File: config.mk
export PLATFORM = ihp-sg13g2
export DESIGN_NAME = fmap_stream_serializer_8ch
export DESIGN_NICKNAME = d
export VERILOG_FILES = /design/src/rtl/fmap_stream_serializer_8ch.sv
export SDC_FILE = /design/constraint.sdc
export NUM_CORES = 2
export LEC_CHECK = 0
export ABC_CLOCK_PERIOD_IN_PS = 11100
export BUFFER_PORTS_ARGS = -buffer_cell sg13g2_buf_2
export CAP_MARGIN = 0
export CELL_PAD_IN_SITES_DETAIL_PLACEMENT = 1
export CELL_PAD_IN_SITES_GLOBAL_PLACEMENT = 2
export CORE_MARGIN = 22
export CORE_UTILIZATION = 45
export DETAILED_ROUTE_END_ITERATION = 10
export PLACE_DENSITY_LB_ADDON = 0.1
export SYNTH_ARGS = -nofsm -noshare
export SYNTH_HDL_FRONTEND = slang
export SYNTH_SLANG_ARGS = --single-unit
File: constraint.sdc
create_clock -name clk -period 11.1 [get_ports clk]
set_input_delay 1.665 -clock clk [delete_from_list [all_inputs] [get_ports clk]]
set_output_delay 1.665 -clock clk [all_outputs]
set_load 0.03 [all_outputs]
File: src/rtl/fmap_stream_serializer_8ch.sv
// Buffers 8-channel pooled pixel vectors in a FIFO and replays each one as eight
// sequential channel words on a valid/ready stream, with frame-end marking.
module fmap_stream_serializer_8ch #(
  parameter int unsigned DATA_WIDTH = 32,
  parameter int unsigned WIDTH      = 112,
  parameter int unsigned HEIGHT     = 112,
  parameter int unsigned FIFO_DEPTH = 16
) (
  input  logic                  clk,
  input  logic                  reset,
  input  logic                  valid_in,
  input  logic [DATA_WIDTH-1:0] data_in_0,
  input  logic [DATA_WIDTH-1:0] data_in_1,
  input  logic [DATA_WIDTH-1:0] data_in_2,
  input  logic [DATA_WIDTH-1:0] data_in_3,
  input  logic [DATA_WIDTH-1:0] data_in_4,
  input  logic [DATA_WIDTH-1:0] data_in_5,
  input  logic [DATA_WIDTH-1:0] data_in_6,
  input  logic [DATA_WIDTH-1:0] data_in_7,
  output logic [DATA_WIDTH-1:0] data_out,
  output logic [2:0]            ch_idx,
  output logic                  valid_out,
  input  logic                  ready_in,
  output logic                  last_out,
  output logic                  overflow,
  output logic                  done
);

  localparam int unsigned FRAME_PIX = WIDTH * HEIGHT;
  localparam int unsigned CNT_W     = (FRAME_PIX > 1) ? $clog2(FRAME_PIX) : 1;
  localparam int unsigned AW        = $clog2(FIFO_DEPTH);
  localparam int unsigned PTR_W     = AW + 1;

  typedef logic [7:0][DATA_WIDTH-1:0] vec_t;
  typedef enum logic {IDLE, SEND} state_t;

  state_t           state;
  vec_t             mem [FIFO_DEPTH];
  vec_t             vec_in;
  vec_t             head;
  vec_t             shadow;
  logic [PTR_W-1:0] wr_ptr;
  logic [PTR_W-1:0] rd_ptr;
  logic [CNT_W-1:0] pix_cnt;
  logic             empty;
  logic             full;
  logic             ch7_hs;
  logic             pop;
  logic             push;
  logic             frame_end;

  assign vec_in = {data_in_7, data_in_6, data_in_5, data_in_4,
                   data_in_3, data_in_2, data_in_1, data_in_0};
  assign empty  = (wr_ptr == rd_ptr);
  assign full   = (wr_ptr[AW] != rd_ptr[AW]) && (wr_ptr[AW-1:0] == rd_ptr[AW-1:0]);
  assign head   = mem[rd_ptr[AW-1:0]];

  // A pop frees a slot on the same edge, so a push into a full FIFO still lands then.
  assign ch7_hs    = (state == SEND) && ready_in && (ch_idx == 3'd7);
  assign pop       = !empty && ((state == IDLE) || ch7_hs);
  assign push      = valid_in && (!full || pop);
  assign frame_end = (pix_cnt == CNT_W'(FRAME_PIX - 1));

  always_ff @(posedge clk) begin
    if (push) mem[wr_ptr[AW-1:0]] <= vec_in;
  end

  always_ff @(posedge clk or posedge reset) begin
    if (reset) begin
      wr_ptr   <= '0;
      rd_ptr   <= '0;
      overflow <= 1'b0;
    end else begin
      if (push) wr_ptr <= wr_ptr + PTR_W'(1);
      if (pop)  rd_ptr <= rd_ptr + PTR_W'(1);
      if (valid_in && !push) overflow <= 1'b1;
    end
  end

  // Serializer FSM: shadow holds the vector being replayed, channel by channel.
  always_ff @(posedge clk or posedge reset) begin
    if (reset) begin
      state     <= IDLE;
      shadow    <= '0;
      pix_cnt   <= '0;
      data_out  <= '0;
      ch_idx    <= 3'd0;
      valid_out <= 1'b0;
      last_out  <= 1'b0;
      done      <= 1'b0;
    end else begin
      done <= 1'b0;
      case (state)
        IDLE: begin
          if (pop) begin
            shadow    <= head;
            data_out  <= head[0];
            ch_idx    <= 3'd0;
            valid_out <= 1'b1;
            last_out  <= 1'b0;
            state     <= SEND;
          end
        end
        SEND: begin
          if (ready_in) begin
            if (ch_idx != 3'd7) begin
              ch_idx   <= ch_idx + 3'd1;
              data_out <= shadow[ch_idx + 3'd1];
              last_out <= (ch_idx == 3'd6) && frame_end;
            end else begin
              pix_cnt <= frame_end ? '0 : pix_cnt + CNT_W'(1);
              done    <= frame_end;
              if (pop) begin
                shadow   <= head;
                data_out <= head[0];
                ch_idx   <= 3'd0;
                last_out <= 1'b0;
              end else begin
                valid_out <= 1'b0;
                last_out  <= 1'b0;
                state     <= IDLE;
              end
            end
          end
        end
        default: state <= IDLE;
      endcase
    end
  end

endmodule

# --- Word-level counts from Yosys, hierarchy flattened ---
# Memories as Yosys holds them, arrays and structs flattened.
# Index checks and enable logic that the tools add are counted.
word_totals:
  register_bits: 320
  ramBits: 4096
  memories: 1
classes:
  magnitude_cmp: 1
  eq_ne: 11
  n_reduce_logical: 16
  n_bitwise: 2
  mux: 33
  addsub: 4
memory_table:
  columns: ["name", "words", "width", "read_ports", "rd_clocked_by_memory_dff", "wr", "line_no", "rtl"]
  rows:
  - ["mem", 16, 256, 1, 0, 1, "38", "vec_t mem [FIFO_DEPTH];"]
ops:
  columns: ["op", "n"]
  rows:
  - ["$mux 256", 3]
  - ["$pmux 256 s2", 1]
  - ["$mux 32", 4]
  - ["$bmux 32 s3", 1]
  - ["$pmux 32 s2", 1]
  - ["$mux 1", 15]
  - ["$add 14x1->14 const B", 1]
  - ["$eq 14x14->1 const B", 1]
  - ["$mux 14", 1]
  - ["$add 5x1->5 const B", 2]
  - ["$mux 3", 3]
  - ["$ne 2x2->1 const B", 4]
  - ["$logic_and 1x1->1", 7]
  - ["$eq 3x3->1 const B", 2]
  - ["$pmux 1 s2", 3]
  - ["$pmux 3 s2", 1]
  - ["$eq 5x5->1", 1]
  - ["$eq 4x4->1", 1]
  - ["$lt 3x4->1 const B", 1]
  - ["$reduce_and 2->1", 2]
  - ["$reduce_and 4->1", 1]
  - ["$add 3x1->3 const B", 1]
  - ["$logic_not 1->1", 3]
  - ["$ne 3x3->1 const B", 1]
  - ["4 further kinds", 6]

# --- Logic depth before layout (Yosys ltp) ---
depth:
  depth_word: 8
  ltp_mapped: 13
  ltp_nobuf: 6

# --- Least setup slack after synthesis ---
# No wires, ideal clock.
synth_path:
  kind: "input to register"
  startpoint: "input port ready_in"
  endpoint: "memory mem[13][100] in the netlist's numbering"
  setup_time_ns: 0.118
  arrival_ns: 2.764
  setup_slack_ns: 8.218
  path_stages: 12
  n_path_buf: 6
  path_cell_list: "buf_2 -> inv_1 -> o21ai_1 -> buf_2 -> nor3_2 -> buf_8 -> nor3_2 -> nand2_2 -> buf_4 -> buf_16 -> buf_16 -> mux2_1"
synth_via:
  elab_chain_len: 8
synth_rtl:
  columns: ["element", "line_no", "rtl"]
  rows:
  - ["from (decl)", "23", "input logic ready_in,"]
  - ["$logic_and 1x1->1 (2 in a row)", "59", "assign ch7_hs = (state == SEND) && ready_in && (ch_idx == 3'd7);"]
  - ["$logic_or 1x1->1", "60", "assign pop = !empty && ((state == IDLE) || ch7_hs);"]
  - ["$logic_and 1x1->1", "60", null]
  - ["$logic_or 1x1->1", "61", "assign push = valid_in && (!full || pop);"]
  - ["$logic_and 1x1->1", "61", null]
  - ["$mux 1", "65", "if (push) mem[wr_ptr[AW-1:0]] <= vec_in;"]
  - ["$mux 1 (not written as such)", "65", null]
  - ["to (decl)", "38", null]
# Every way passes these cells.

# --- Worst setup path in the final report ---
layout_path:
  startpoint: "register rd_ptr[0]"
  endpoint: "register shadow[68] in the netlist's numbering"
layout_via:
  elab_chain_len: 7
  elab_cells_between_ends: 8
  classes_between: "eq/ne: 1; mux: 4; reduce/logical: 2; memory: 1"
layout_rtl:
  columns: ["element", "line_no", "rtl"]
  rows:
  - ["from (decl)", "43", "logic [PTR_W-1:0] rd_ptr;"]
  - ["from (signal assigned)", "75", "if (pop) rd_ptr <= rd_ptr + PTR_W'(1);"]
  - ["parallel branches: the longest is 3 deep, another holds $mem_v2 16x256", null, null]
  - ["$mux 256 *", "95, 113", null]
  - ["$mux 256", "106", "if (ch_idx != 3'd7) begin"]
  - ["$mux 256", "105", "if (ready_in) begin"]
  - ["$pmux 256 s2 *", "93", "case (state)"]
  - ["to (signal assigned)", "84", "shadow <= '0;"]
  - ["to (signal assigned)", "96", "shadow <= head;"]
  - ["to (signal assigned)", "114", "shadow <= head;"]
  - ["to (decl)", "41", "vec_t shadow;"]
# Mark *: on every way between the ends. The select of a mux whose other input is x is not followed.
# A chain may end at the register's enable or synchronous reset.

==> results.sh <==
export IMPL_p_per_area_mw_per_mm2=157
export IMPL_end_kind="flip-flop"
export IMPL_grt_pass1_wl_um=1150000
export IMPL_dieArea_mm2=0.900
export IMPL_antenna_left=0
export IMPL_htree_levels=7
export IMPL_syn_avg_cell_area_um2=30.8
export IMPL_clkLatencyLatePin_ns=0.59
export IMPL_dr_total_vias=110000
export IMPL_die_width_um=949
export IMPL_cts_root_buf="buf_16"
export IMPL_dp_cells=16700
export IMPL_worstPathRequired_ns=11.55
export IMPL_synth_xor_area_frac=0.00110
export IMPL_synth_area_leader_cell="dfrbpq_1"
export IMPL_cts_resized=0
export IMPL_initial_core_util=0.451
export IMPL_gp_congestion=0.486
export IMPL_min_to="pix_cnt[3]"
export IMPL_hold_buffers=0
export IMPL_setup_violations=0
export IMPL_skew_ns=0.0225
export IMPL_yosys_cell_types_count=31
export IMPL_slew_limit_headroom=0.728
export IMPL_num_fill_cells=45400
export IMPL_syn_area_mm2=0.368
export IMPL_taps=0
export IMPL_synth_top_area_share=0.583
export IMPL_cts_tree="done"
export IMPL_critPathArrivalTime_ns=5.15
export IMPL_worstMarginPinSlew_ns=0.681
export IMPL_post_cts_setup_buffers=0
export IMPL_routed_wl_um=812000
export IMPL_min_from="pix_cnt[3]"
export IMPL_drt_pre_antenna_iters=5
export IMPL_cp_start_kind="flip-flop"
export IMPL_r2r_end="shadow[68]"
export IMPL_cp_max_fo=8
export IMPL_rsz0062_at_grt="false"
export IMPL_grt_usage=0.114
export IMPL_cts_path_max_buffers=5
export IMPL_numCtsBuffers=745
export IMPL_core_area_mm2=0.817
export IMPL_min_path_type="reg -> reg"
export IMPL_violations="fanout limit"
export IMPL_synthToLayoutAreaGrowth_pct=16.2
export IMPL_wl_per_cell_um=46.4
export IMPL_die_y_um=949
export IMPL_io_buffers=298
export IMPL_synthTopCellsByArea="dfrbpq_1 (58%), mux2_1 (21%), mux4_1 (13%)"
export IMPL_drv_fanout=4
export IMPL_finalHoldViolCount=0
export IMPL_layout_worst_path_cycle_share=0.423
export IMPL_rows=239
export IMPL_drive_gt1_frac=0.0625
export IMPL_fmax_mhz=213
export IMPL_via_per_inst=6.31
export IMPL_p_leak_nw=26400
export IMPL_ys_seq_area_frac=0.583
export IMPL_setup_tns_ns=0
export IMPL_final_cells=17500
export IMPL_synth_comb_area_leader="multiplexers"
export IMPL_synth_compound_area_share=0.00683
export IMPL_synthMuxAreaShare=0.345
export IMPL_grt_max_degree=17
export IMPL_dpl_hpwl_um=620000
export IMPL_grt_pass1_vias=126000
export IMPL_antenna_found_initial=61
export IMPL_path_clk_slew_ns=0.03
export IMPL_ios=299
export IMPL_wl_metal4_um=7260
export IMPL_drt_iter0_drc=4403
export IMPL_ir_drop_v=0.00212
export IMPL_ff2ff_setup_slack_ns=6.40
export IMPL_layout_min_cycle_time_ns=4.70
export IMPL_crit_type="reg -> reg"
export IMPL_hold_path_depth=1
export IMPL_maxCapViolCount=0
export IMPL_wl_metal2_um=431000
export IMPL_status="complete, but fails checks"
export IMPL_synthesis_instances=12000
export IMPL_yosys_area_share_simple=0.00599
export IMPL_metal3_wirelength_um=372000
export IMPL_overflow=0
export IMPL_r2r_cells=13
export IMPL_report_final_slew_viol_count=0
export IMPL_yosysWarnings=1
export IMPL_drc=0
export IMPL_finalNetCount=17700
export IMPL_clock_sinks=4384
export IMPL_r2r_start="rd_ptr[0]"
export IMPL_synth_seq_cells=4384
[critical path, stage by stage, from the launching register on]
cell and delay [ns]:
dfrbpq_1 0.20, buf_1 0.29, buf_1 0.40, buf_1 0.54, buf_1 0.38, buf_1 0.35
buf_1 0.35, buf_1 0.34, buf_1 0.38, buf_1 0.44, mux4_1 0.36, mux4_1 0.36
nand2_1 0.09, o21ai_1 0.05
[flip-flops by register name, summed over array words and instances, names as in the netlist]
| register | flops |
|---|---|
| wr_ptr | 5 |
| state | 1 |
| valid_out | 1 |
| pix_cnt | 14 |
| data_out | 32 |
| ch_idx | 3 |
| shadow | 224 |
| done | 1 |
| mem | 4096 |
| overflow | 1 |
| last_out | 1 |
| rd_ptr | 5 |
[power breakdown]
group	switching [mW]	internal [mW]
registers	2.94	31.8
clock network	5.07	10.2
logic	7.08	10.2
total	15.1	52.2
[logic make-up (layout without fill, tap and decap cells)]
kind of cell    Yosys count  count (layout)
simple gates            259             259
xor+xnor                 28              28
buf+inv                1475            2885
other cells               1            4101
flops                  4384            4384
mux                    5585            5585
compound gates          239             239
[synth_stat cells]
master and count:
a22oi_1 45, a21oi_1 39, buf_16 115, nor3_1 5, nor3_2 5, dfrbpq_1 4384, xnor2_1 25, tiehi 1
buf_2 80, and2_1 6, or2_1 4, mux4_1 1290, nor2b_1 36, nor4_1 3, buf_1 807, buf_8 353
nand2b_1 40, nand3_1 21, nand4_1 7, buf_4 48, nor2_1 48, a221oi_1 40, and4_1 1, nand2_1 74
a21o_1 13, mux2_1 4295, xor2_1 3, inv_1 72, and3_1 1, o21ai_1 102, nand2_2 8
[placed cells by master, fill, tap and decap left out, types with 7 or more instances in the layout]
cell | synthesis | layout
nand2b_1 | 40 | 40
o21ai_1 | 102 | 102
a21oi_1 | 39 | 39
nor2_1 | 48 | 48
a221oi_1 | 40 | 40
nand4_1 | 7 | 7
nor2b_1 | 36 | 36
xnor2_1 | 25 | 25
nand2_1 | 74 | 74
nand2_2 | 8 | 8
buf_1 | 807 | 1733
nand3_1 | 21 | 21
a21o_1 | 13 | 13
buf_2 | 80 | 299
buf_16 | 115 | 781
mux2_1 | 4295 | 4295
a22oi_1 | 45 | 45
mux4_1 | 1290 | 1290
dfrbpq_1 | 4384 | 4384
inv_1 | 72 | 72
tiehi | 1 | 4096
[per-stage QoR]
| stage | hold slack (ns) | cell area, um^2 | power (mW) | worst slack, ns | utilization |
|---|---|---|---|---|---|
| after CTS | 0.287 | 428000 | 67.7 | 6.16 | 0.524 |
| after detailed placement | 0.280 | 392000 | 52.3 | 5.90 | 0.480 |
| final | 0.289 | 428000 | 67.3 | 6.40 | 0.524 |
| after global placement | 0.271 | 392000 | 51.7 | 5.97 | 0.480 |
| after global routing | 0.300 | 428000 | 69.8 | 5.99 | 0.524 |
| after floorplan | 0.261 | 398000 | 47.0 | 4.37 | - |
[how the worst max path moves through the flow]
stage | startpoint | end | slack [ns] | cells after the start
2_1_floorplan | reset | ch_idx[0] | 4.37 | 1
3_3_place_gp | ready_in | mem[12][116] | 5.97 | 13
3_5_place_dp | ready_in | mem[5][124] | 5.90 | 13
4_1_cts | rd_ptr[0] | shadow[68] | 6.16 | 13
5_1_grt | rd_ptr[0] | shadow[68] | 5.99 | 13
6_report | rd_ptr[0] | shadow[68] | 6.40 | 13
[routing by layer]
layer / global-route usage / vias up / part of all wire
Metal1: - / 56300 / -
Metal2: 0.269 / 53200 / 0.53
Metal3: 0.192 / 866 / 0.46
Metal4: 0.000620 / 74 / 0.0089
Metal5: 0.000163 / - / 0.0011
[cell type report]
| class | count | area [um^2] | share of cell area |
|---|---|---|---|
| flip-flops and latches | 4384 | 215000 | 0.502 |
| clock buffers | 781 | 35400 | 0.0828 |
| tie cells | 4096 | 29700 | 0.0695 |
| inverters | 72 | 392 | 0.000916 |
| repair buffers | 2032 | 15300 | 0.0357 |
| diodes | 5 | 27.2 | 0.0000636 |
| multi-input cells | 6111 | 132000 | 0.309 |
No activity file was read; power rests on OpenSTA's default activity.
